<file path="src/rtl/branch_predictor.sv">
// Dynamic branch predictor: direct-mapped BTB with 2-bit saturating counters,
// same-cycle next-PC prediction for IF and misprediction detection for EX.
module branch_predictor #(
  parameter int unsigned ENTRIES = 8,
  parameter int unsigned IDX_W   = 3,
  parameter int unsigned STAT_W  = 16
) (
  input  logic              clk,
  input  logic              rst,
  input  logic              halt,
  input  logic [31:0]       pc_if,
  output logic              pred_taken,
  output logic [31:0]       pred_pc,
  input  logic              ex_valid,
  input  logic [31:0]       pc_ex,
  input  logic              actual_taken,
  input  logic [31:0]       actual_target,
  input  logic [31:0]       ex_pred_pc,
  output logic              flush,
  output logic [31:0]       redirect_pc,
  output logic [STAT_W-1:0] branch_cnt,
  output logic [STAT_W-1:0] miss_cnt
);

  localparam int unsigned TAG_W = 32 - IDX_W;

  logic [ENTRIES-1:0] valid_q;
  logic [TAG_W-1:0]   tag_q    [ENTRIES];
  logic [31:0]        target_q [ENTRIES];
  logic [1:0]         ctr_q    [ENTRIES];

  logic [IDX_W-1:0] idx_if;
  logic [IDX_W-1:0] idx_ex;
  logic             hit_if;
  logic             hit_ex;
  logic [31:0]      actual_next;
  logic             upd;

  assign idx_if = pc_if[IDX_W-1:0];
  assign idx_ex = pc_ex[IDX_W-1:0];
  assign upd    = ex_valid & ~halt;

  // IF-stage lookup; reads the registered table, so a same-cycle write is not seen
  always_comb begin
    hit_if     = valid_q[idx_if] && (tag_q[idx_if] == pc_if[31:IDX_W]);
    pred_taken = hit_if & ctr_q[idx_if][1];
    pred_pc    = pred_taken ? target_q[idx_if] : pc_if + 32'd1;
  end

  // EX-stage resolution: one compare covers wrong direction and wrong target
  always_comb begin
    hit_ex      = valid_q[idx_ex] && (tag_q[idx_ex] == pc_ex[31:IDX_W]);
    actual_next = actual_taken ? actual_target : pc_ex + 32'd1;
    redirect_pc = actual_next;
    flush       = upd & (actual_next != ex_pred_pc);
  end

  // Table training on resolved control transfers
  always_ff @(posedge clk or posedge rst) begin
    if (rst) begin
      valid_q <= '0;
      for (int i = 0; i < int'(ENTRIES); i++) begin
        tag_q[i]    <= '0;
        target_q[i] <= '0;
        ctr_q[i]    <= 2'b00;
      end
    end else if (upd) begin
      if (hit_ex) begin
        if (actual_taken) begin
          if (ctr_q[idx_ex] != 2'b11) ctr_q[idx_ex] <= ctr_q[idx_ex] + 2'd1;
          target_q[idx_ex] <= actual_target;
        end else if (ctr_q[idx_ex] != 2'b00) begin
          ctr_q[idx_ex] <= ctr_q[idx_ex] - 2'd1;
        end
      end else if (actual_taken) begin
        // Taken miss replaces whatever occupies the slot
        valid_q[idx_ex]  <= 1'b1;
        tag_q[idx_ex]    <= pc_ex[31:IDX_W];
        target_q[idx_ex] <= actual_target;
        ctr_q[idx_ex]    <= 2'b10;
      end
    end
  end

  // Saturating statistics counters
  always_ff @(posedge clk or posedge rst) begin
    if (rst) begin
      branch_cnt <= '0;
      miss_cnt   <= '0;
    end else if (upd) begin
      if (branch_cnt != '1) branch_cnt <= branch_cnt + STAT_W'(1);
      if (flush && (miss_cnt != '1)) miss_cnt <= miss_cnt + STAT_W'(1);
    end
  end

endmodule

</file>
<file path="config.mk">
export PLATFORM = ihp-sg13g2
export DESIGN_NAME = branch_predictor
export DESIGN_NICKNAME = d
export VERILOG_FILES = /design/src/rtl/branch_predictor.sv
export SDC_FILE = /design/constraint.sdc
export NUM_CORES = 1
export LEC_CHECK = 0
export BUFFER_PORTS_ARGS = -buffer_cell sg13g2_buf_2
export CORE_MARGIN = 20
export CORE_UTILIZATION = 29
export CTS_CLUSTER_SIZE = 6
export DETAILED_ROUTE_END_ITERATION = 8
export PLACE_DENSITY = 0.49
export SLEW_MARGIN = 20
export SYNTH_ARGS = -nofsm -noshare
export SYNTH_HDL_FRONTEND = slang
export SYNTH_SLANG_ARGS = --single-unit
</file>
<file path="constraint.sdc">
create_clock -name clk -period 37.6 [get_ports clk]
set_clock_uncertainty 0.05 [all_clocks]
set_input_delay 9.4 -clock clk [delete_from_list [all_inputs] [get_ports clk]]
set_output_delay 9.4 -clock clk [all_outputs]
set_load 0.005 [all_outputs]
</file>
# [Yosys cells after proc, flatten, opt, wreduce, memory -nomap -nowiden]
# Index checks and enable logic that the tools add are counted.
[totals] inputBits=133 output_inout_bits=98 regBits=544
[op_classes] mux=38 n_lt_le_gt_ge=6 eq_ne=7 add_sub_neg=6 bitwise_logic=11 reduce_logical=13
[op_table] op="256-bit bitwise mux" n=1
[op_table] op="232-bit bitwise mux" n=1
[op_table] op="29-bit binary-select mux with 3-bit select" n=2
[op_table] op="32-bit two-way mux" n=5
[op_table] op="29-bit two-way mux" n=5
[op_table] op="32-bit binary-select mux with 3-bit select" n=1
[op_table] op="32-bit demux with 3-bit select" n=1
[op_table] op="29-bit demux with 3-bit select" n=1
[op_table] op="16-bit two-way mux" n=5
[op_table] op="32-bit by 1-bit adder with 32-bit output (second input constant)" n=2
[op_table] op="29-bit equality test" n=2
[op_table] op="16-bit by 1-bit adder with 16-bit output (second input constant)" n=2
[op_table] op="16-bit bitwise mux" n=2
[op_table] op="16-bit != test (second input constant)" n=2
[op_table] op="32-bit != test" n=1
[op_table] op="8-bit OR" n=2
[op_table] op="2-bit binary-select mux with 3-bit select" n=2
[op_table] op="2-bit two-way mux" n=5
[op_table] op="8-bit bitwise AND" n=1
[op_table] op="4-bit greater-or-equal comparator (second input constant)" n=2
[op_table] op="3-bit by 4-bit < comparator with 1-bit output (second input constant)" n=2
[op_table] op="3-bit NOT with 4-bit output" n=2
[op_table] op="8-bit NOT" n=1
[op_table] op="1-bit binary-select mux with 3-bit select" n=2
[op_table] op="other kinds (16)" n=29

# [Logic depth before layout (Yosys ltp)]
# Gate-level depths: netlist of run 1.
[depth] depth_word=9 ltp_mapped=17 ltp_nobuf=10

# [Worst setup path before layout of run 1]
# OpenSTA, ideal clock, no wires.
[synth_timing] kind="input port to output port" startpoint="input port pc_if[3]" endpoint="output port pred_pc[31]" path_stages=16 setup_slack_ps=16944 t_arrival_ps=11206 cell_sequence="buf_8 -> and4_1 -> buf_4 -> and4_1 -> buf_8 -> and4_1 -> buf_2 -> nand4_1 -> buf_4 -> nor4_2 -> and3_1 -> buf_4 -> nand4_1 -> nor2_2 -> xnor2_1 -> a21oi_1"
[synth_between] elab_chain_cells=4 elab_cells_between_ends=5 classes_between="1 x add/sub; 1 x eq/ne; 1 x mux; 1 x bitwise; 1 x reduce/logical"
[synth_rtl] element="start: declaration" line="11" text="input logic [31:0] pc_if,"
[synth_rtl] element="branches (longest 3 deep; another with 32-bit by 1-bit adder with 32-bit output)"
[synth_rtl] element="32-bit two-way mux *" line="47" text="pred_pc = pred_taken ? target_q[idx_if] : pc_if + 32'd1;"
[synth_rtl] element="end: declaration" line="13" text="output logic [31:0] pred_pc,"
# Every way passes the cells marked *.

# [Worst setup path after layout of run 1]
[layout_timing] startpoint="input port pc_if[0]" endpoint="output port pred_pc[25]"
[layout_between] elab_chain_cells=8 elab_cells_between_ends=17 classes_between="1 x add/sub; 1 x eq/ne; 12 x mux; 2 x bitwise; 1 x reduce/logical"
[layout_rtl] element="3-bit NOT with 4-bit output (implied by the code)" line="45, 46, 47"
[layout_rtl] element="29-bit binary-select mux with 3-bit select" line="45" text="hit_if = valid_q[idx_if] && (tag_q[idx_if] == pc_if[31:IDX_W]);"
[layout_rtl] element="29-bit two-way mux (implied by the code) (2 in series)" line="45"
[layout_rtl] element="29-bit equality test" line="45"
[layout_rtl] element="1-bit logical AND" line="45"
[layout_rtl] element="1-bit bitwise AND" line="46" text="pred_taken = hit_if & ctr_q[idx_if][1];"
[layout_rtl] element="32-bit two-way mux *" line="47"
# Every way passes the cells marked *; elsewhere a longest branch is shown, timed or not. The select of a mux whose other input is x is not followed.

==> results of run 1 <==
==> placed cells by master, fill, tap and decap left out, drive strengths merged, types with 10 or more instances in the layout <==
| cell | synthesis | routed |
|---|---|---|
| a22oi | 56 | 56 |
| nor4 | 31 | 31 |
| dfrbpq | 544 | 544 |
| inv | 45 | 46 |
| xor2 | 44 | 44 |
| nand4 | 60 | 60 |
| nand2b | 29 | 29 |
| a21o | 14 | 14 |
| mux2 | 621 | 621 |
| buf | 334 | 699 |
| nand2 | 87 | 87 |
| and4 | 25 | 25 |
| mux4 | 136 | 136 |
| o21ai | 73 | 73 |
| nor2 | 80 | 80 |
| nand3b | 10 | 10 |
| xnor2 | 123 | 123 |
| nand3 | 54 | 54 |
| nor2b | 33 | 33 |
| nor3 | 40 | 40 |
| a221oi | 43 | 43 |
| or3 | 19 | 19 |
| and2 | 29 | 29 |
| a21oi | 75 | 75 |
| and3 | 18 | 18 |
==> power by group through the flow <==
stage	Combinational [µW]	Clock [µW]	Sequential, µW
3_3_place_gp	233	0	986
4_1_cts	236	640	985
2_1_floorplan	169	0	994
5_1_grt	253	663	995
3_5_place_dp	234	0	990
6_report	236	646	986
==> state kept, by name, indices dropped and copies added, names as in the netlist <==
name / cells
target_q: 256
tag_q: 232
branch_cnt: 16
ctr_q: 16
miss_cnt: 16
valid_q: 8
==> per-stage QoR <==
step | hold WS, ps | instance area, µm² | worst slack [ps] | instances
floorplan | 221.3 | 56890 | 16940 | 2638
global placement | 232.5 | 58360 | 15040 | 2890
detailed placement | 242.1 | 58360 | 14940 | 2890
CTS | 244.7 | 63500 | 14940 | 3004
global route | 261.6 | 63500 | 14690 | 3004
finish | 241.9 | 63500 | 14970 | 3004
==> metal layers <==
| layer | part of all wire [%] | wire length [µm] | vias to the layer above |
|---|---|---|---|
| Metal5 | 0.11 | 192 | - |
| Metal4 | 3.6 | 6104 | 24 |
| Metal3 | 46 | 77570 | 638 |
| Metal2 | 50 | 83590 | 11692 |
| Metal1 | - | - | 10895 |
==> cells by family after synthesis <==
kind of cell	synth area share, %
and+or+nand+nor	9.074
muxes	28.91
DFF	46.84
xor gates and xnor gates	4.261
AOI/OAI and AO/OA	4.850
buffers and inverters	6.056
==> final timing paths <==
kind,from,cells past startpoint,to,slack [ps]
worst max-delay path,pc_if[0],18,pred_pc[25],14970
max in group asynchronous,rst,9,target_q[228]$_DFFE_PP0P_,26190
worst min register to register,branch_cnt[12]$_DFFE_PP0P_,1,branch_cnt[12]$_DFFE_PP0P_,240
min in group asynchronous,rst,2,ctr_q[0]$_DFFE_PP0P_,9430
worst max register to register,tag_q[56]$_DFFE_PP0P_,14,tag_q[153]$_DFFE_PP0P_,33860
worst min-delay path,branch_cnt[12]$_DFFE_PP0P_,1,branch_cnt[12]$_DFFE_PP0P_,240
==> cell usage after synthesis, types with 43 or more instances <==
master / count / area share, %
buf_1: 204 / 2.6
dfrbpq_1: 544 / 47
nand2_1: 87 / 1.1
mux2_1: 621 / 20
a22oi_1: 56 / 1.1
nor2_1: 71 / 0.91
a21oi_1: 74 / 1.2
o21ai_1: 73 / 1.2
xor2_1: 44 / 1.1
nand3_1: 54 / 0.86
inv_1: 44 / 0.42
mux4_1: 136 / 9.1
nand4_1: 60 / 1.1
buf_2: 80 / 1.3
a221oi_1: 43 / 1.1
xnor2_1: 123 / 3.1
==> layout make-up <==
class                           count  area [µm²]
Fill cell                       12199      130600
Sequential cell                   544       26650
Clock buffer                      113        5126
Timing Repair Buffer              586        4670
Multi-Input combinational cell   1715       26800
Inverter                           45       246.8
Clock inverter                      1       7.258
==> run_results.csv, run 1 <==
group,metric,value,unit
floorplanning,ios,231,
job,cap_violations,0,
clocking,cts_made_buffers,108,
timing,relSlewSlack,35.56,%
grt,track_usage,9.057,%
detailed_routing,drt_iter0_markers,1341,
power,clkPwrFrac,34.6,%
power,seqPwrFrac,52.8,%
clocking,path_clk_slew,20,ps
floorplanning,core-area,0.1941,mm²
worst_setup_path,crit_required,28150,ps
worst_setup_path,critical_path_arrival,13180,ps
detailed_routing,drtAntennaViolNets,0,
logic_synthesis,ys_seq_area_share,46.84,%
detailed_routing,firstDrtPassIters,5,
worst_setup_path,worstPathCellList,"buf_2 > buf_1 > buf_1 > buf_1 > buf_1 > mux4_1 > mux2_1 > xnor2_1 > nand4_1 > nor2_1 > nand4_1 > buf_1 > buf_1 > buf_1 > buf_1 > nor2_1 > a21oi_1 > buf_2",
floorplanning,start_util,29.32,%
clocking,cts_buffer_depth,3,
detailed_routing,vias,23249,
grt,grt_pass1_vias,24385,
logic_synthesis,syn_avg_cell_area,21.57,µm²
power,p_total,1868,µW
detailed_routing,drc_errors,0,
power,p_int,1492,µW
timing,hold_viol,0,
clocking,cts_setup_buffers,0,
layout,areaGrowthSynthToFinish,11.61,%
grt,grt_pass1_wl,231700,µm
floorplanning,fp.dieH,482.9,µm
worst_setup_path,critPathBufInv,10,
clocking,htreeDepth,4,
worst_setup_path,cp_slowest_stage_delay,370,ps
grt,antenna_found_initial,4,
worst_setup_path,cp-end-kind,"output pin",
run_status,violations,"max-fanout violations",
logic_synthesis,synth_warnings,1,
detailed_routing,wire_per_inst,55.75,µm
worst_setup_path,worst_path_max_delay_cell,"buf_1",
timing,fin_crit_sh,60.20,%
floorplanning,die_w,482.9,µm
run_status,status,"finished, violations left",
clocking,holdBufCountCts,0,
logic_synthesis,synth_ff_type,"dfrbpq_1",
power,pwr_density_cell,29.42,mW/mm²
timing,finalCriticalPeriod,22630,ps
logic_synthesis,syn_inst,2638,
timing,finalSetupViolCount,0,
power,combPwrFrac,12.6,%
layout,fin_nets,3133,
clocking,cts-root-buf,"buf_16",
clocking,worst_skew_pair.late_latency,360,ps
min_path,hold_class,"flop to flop",
worst_setup_path,critical_path_class,"input port to output pin",
floorplanning,nWellTaps,0,
layout,diodes,0,
clocking,clock-sinks,544,
place,io_buffers,230,
timing,drv_fanout,1,
grt,grt-busiest-layer,"Metal2",
detailed_routing,wl,167500,µm
grt,grt_util_metal2,21.27,%
layout,final_util,32.72,%
worst_setup_path,critPathMaxFanout,8,
logic_synthesis,syn-num-nets,2771,
grt,overflow,0,
floorplanning,die-area,0.2332,mm²
power,netSwitchingFraction,19.66,%
worst_setup_path,critPathTopFamily,"buffers and inverters",
logic_synthesis,synth_seq_cells,544,
place,gp_congestion,0.5390,
floorplanning,rows,116,
power,switchingPower,367.2,µW
power,p_leak,8.592,µW
clocking,cts_tree,"done",
power,vdd_ir_drop_max,656.7,µV
place,hpwlAfterDp,133400,µm
clocking,cts_resized,0,
timing,rsz0062_at_grt,"no",
detailed_routing,viasPerCell,7.739,
timing,fmax,0.04418,GHz
timing,finalSetupTns,0,ps
logic_synthesis,yosysUniqueCellTypes,39,
timing,tightest_slew,1616,ps
worst_setup_path,crit_top_cell,"buf_1",
timing,final_max_slew_viol_count,0,
grt,use_metal3,15.13,%
logic_synthesis,syn_area,0.05689,mm²
worst_setup_path,startpoint_type,"input port",
grt,grt_max_degree,17,
layout,drive_above_1_share,12.32,%
grt,use_metal4,0.4122,%
No activity file was read; power rests on OpenSTA's default activity.
==> run 2, diff against run 1 <==
ABC_AREA = 1   (was default)
PLACE_DENSITY = 0.5   (was 0.49)
clock period = 18.6 ns   (was 37.6 ns; I/O delays follow)
==> run 2 against run 1 <==
Effect of this change: the flow still finishes with violations (max-fanout violations); hold slack got worse by 9.4 ps; wire length down 2.9%; worst setup slack lost 9500 ps; combinational power up 57%; sequential share of layout area rose by 1.9 points; global-route usage rose by 0.38 points; critical endpoint is now pred_pc[0]; via count grew 21%.
==> run_results.csv, run 2 <==
group,metric,value,unit
worst_setup_path,rrSetupSlack,15040,ps
worst_setup_path,critical_path_class,"input port to output pin",
grt,grt_pass1_wl,229800,µm
logic_synthesis,synth_area_leaders,"dfrbpq_1 51%, nand2_1 14%, o21ai_1 8.4%, buf_1 3.8%, a22oi_1 3.7%",
floorplanning,fp.dieH,466.4,µm
detailed_routing,drc_errors,0,
layout,largest_register,"target_q",
timing,fin_crit_sh,70.74,%
layout,fin_nets,4214,
clocking,cts_tree,"done",
grt,overflow,0,
timing,tightest_slew,1056,ps
clocking,cts_resized,0,
logic_synthesis,syn_inst,3609,
worst_setup_path,r2r-end,"tag_q[80]$_DFFE_PP0P_",
timing,final_max_slew_viol_count,0,
layout,areaGrowthSynthToFinish,15.24,%
detailed_routing,wire_per_inst,39.79,µm
worst_setup_path,crit_path_start,"pc_if[0]",
power,p_leak,7.765,µW
logic_synthesis,syn-num-nets,3742,
run_status,violations,"max-fanout violations",
logic_synthesis,yosysUniqueCellTypes,35,
layout,final_cell_mix,"981 x nand2_1, 544 x dfrbpq_1, 490 x o21ai_1",
timing,relSlewSlack,57.87,%
min_path,hold_class,"flop to flop",
timing,hold_viol,0,
floorplanning,die_w,466.4,µm
logic_synthesis,synth_ff_type,"dfrbpq_1",
detailed_routing,vias,28017,
worst_setup_path,critical_path_arrival,8460,ps
logic_synthesis,syn_avg_cell_area,14.61,µm²
logic_synthesis,synth_top_area_share,50.55,%
logic_synthesis,synth_seq_cells,544,
layout,reg_top3,"target_q x256, tag_q x232",
timing,fmax,0.07600,GHz
floorplanning,rows,112,
logic_synthesis,synth_commonest_cells,"981 x nand2_1, 544 x dfrbpq_1, 490 x o21ai_1, 273 x buf_1, 190 x nand3_1",
layout,drive_above_1_share,9.131,%
floorplanning,nWellTaps,0,
detailed_routing,drtAntennaViolNets,0,
run_status,status,"finished, violations left",
floorplanning,start_util,29.25,%
grt,antenna_found_initial,1,
timing,finalSetupTns,0,ps
layout,largest_reg_flops,256,
clocking,path_clk_slew,20,ps
worst_setup_path,crit_end,"pred_pc[0]",
power,pwr_density_cell,59.88,mW/mm²
job,cap_violations,0,
place,pre_cts_ws,5670,ps
layout,final_common_cell,"nand2_1",
clocking,htreeDepth,4,
clocking,cts_setup_buffers,0,
worst_setup_path,critPathMaxFanout,8,
power,vdd_ir_drop_max,1514,µV
floorplanning,die-area,0.2175,mm²
detailed_routing,firstDrtPassIters,5,
grt,track_usage,9.437,%
worst_setup_path,crit_required,13900,ps
layout,fin_cells,4086,
place,io_buffers,230,
logic_synthesis,ys_seq_area_share,50.55,%
worst_setup_path,startpoint_type,"input port",
logic_synthesis,synth_warnings,1,
timing,rsz0062_at_grt,"no",
detailed_routing,viasPerCell,6.857,
clocking,worst_skew_pair.late_latency,360,ps
power,p_total,3638,µW
clocking,cts-root-buf,"buf_16",
logic_synthesis,syn_area,0.05272,mm²
place,placed_cells,3971,
place,gp_congestion,0.5583,
clocking,cts_made_buffers,108,
floorplanning,ios,231,
floorplanning,core-area,0.1803,mm²
clocking,cts_buffer_depth,3,
timing,finalSetupViolCount,0,
worst_setup_path,timing.rr.start,"tag_q[26]$_DFFE_PP0P_",
logic_synthesis,synth.most_common_cell,"nand2_1",
logic_synthesis,synth.largest_area_cell,"dfrbpq_1",
timing,drv_fanout,1,
place,hpwlAfterDp,129000,µm
timing,worst_slack,5443,ps
grt,grt_max_degree,17,
layout,fillers,11901,
clocking,holdBufCountCts,0,
timing,hold_ws,232.6,ps
detailed_routing,wl,162600,µm
grt,grt_pass1_vias,28422,
worst_setup_path,cp-end-kind,"output pin",
detailed_routing,drt_iter0_markers,1742,
timing,finalCriticalPeriod,13160,ps
clocking,clock-sinks,544,
worst_setup_path,r2r_cells,15,
-- run 2: cell types whose count changed in the layout (fill, tap and decap cells not counted), moves of 114 or more --
cell | before | now
nand2_1 | 87 | 981
mux2_1 | 621 | 7
o21ai_1 | 73 | 490
mux4_1 | 136 | 0
nand3_1 | 54 | 190
a22oi_1 | 56 | 178
inv_1 | 44 | 158
-- run 2: area by class of cell --
cell class | instances | area, µm² | share of cell area [%]
inverters | 160 | 885.4 | 1.457
clock buffers | 113 | 5126 | 8.436
repair buffers | 651 | 5142 | 8.463
diodes | 1 | 5.443 | 0.008958
clock inverters | 1 | 7.258 | 0.01194
flip-flops and latches | 544 | 26650 | 43.86
multi-input cells | 2616 | 22940 | 37.76
-- run 2: layer usage --
layer | global-route usage, % | wire, µm | vias to the layer above
Metal1 | - | - | 13577
Metal5 | 0.2538 | 1289 | -
Metal2 | 20.38 | 74040 | 13532
Metal4 | 0.2940 | 6464 | 43
Metal3 | 17.06 | 80780 | 865
-- run 2: through the flow --
| stage | util, % | instance area, µm² |
|---|---|---|
| 2_1_floorplan | - | 52720 |
| 3_3_place_gp | 30.86 | 55620 |
| 3_5_place_dp | 30.86 | 55620 |
| 4_1_cts | 33.71 | 60760 |
| 5_1_grt | 33.71 | 60760 |
| 6_report | 33.71 | 60760 |
-- run 2: logic make-up after synthesis --
kind of cell    synth area share, %
mux                          0.2409
flops                         50.55
simple gates                  26.39
compound gates                14.92
xor+xnor                      1.955
buf+inv                       5.937
-- run 2: how the worst min path moves through the flow --
stage | cells after the start | endpoint | slack [ps] | start
finish | 2 | target_q[241]$_DFFE_PP0P_ | 230 | target_q[241]$_DFFE_PP0P_
CTS | 2 | target_q[102]$_DFFE_PP0P_ | 240 | target_q[102]$_DFFE_PP0P_
global placement | 2 | target_q[230]$_DFFE_PP0P_ | 230 | target_q[230]$_DFFE_PP0P_
detailed placement | 2 | target_q[126]$_DFFE_PP0P_ | 230 | target_q[126]$_DFFE_PP0P_
floorplan | 2 | target_q[100]$_DFFE_PP0P_ | 220 | target_q[100]$_DFFE_PP0P_
global route | 2 | target_q[244]$_DFFE_PP0P_ | 240 | target_q[244]$_DFFE_PP0P_
-- run 2: where the power goes --
| part | internal, µW | switching (µW) |
|---|---|---|
| clock network | 880 | 416 |
| logic | 146 | 224 |
| registers | 1870 | 99.0 |
-- run 2: worst max-delay path, stage by stage --
cell and delay (ps):
buf_2 140, inv_1 50, nor2_1 140, buf_1 200, buf_1 270, buf_1 280, buf_1 280, buf_1 240
a22oi_1 110, nand2_1 60, nand2_1 110, nand2_1 100, nand4_1 130, nor2_1 80, nand3b_1 140, nor4_1 870
o21ai_1 420, buf_2 170
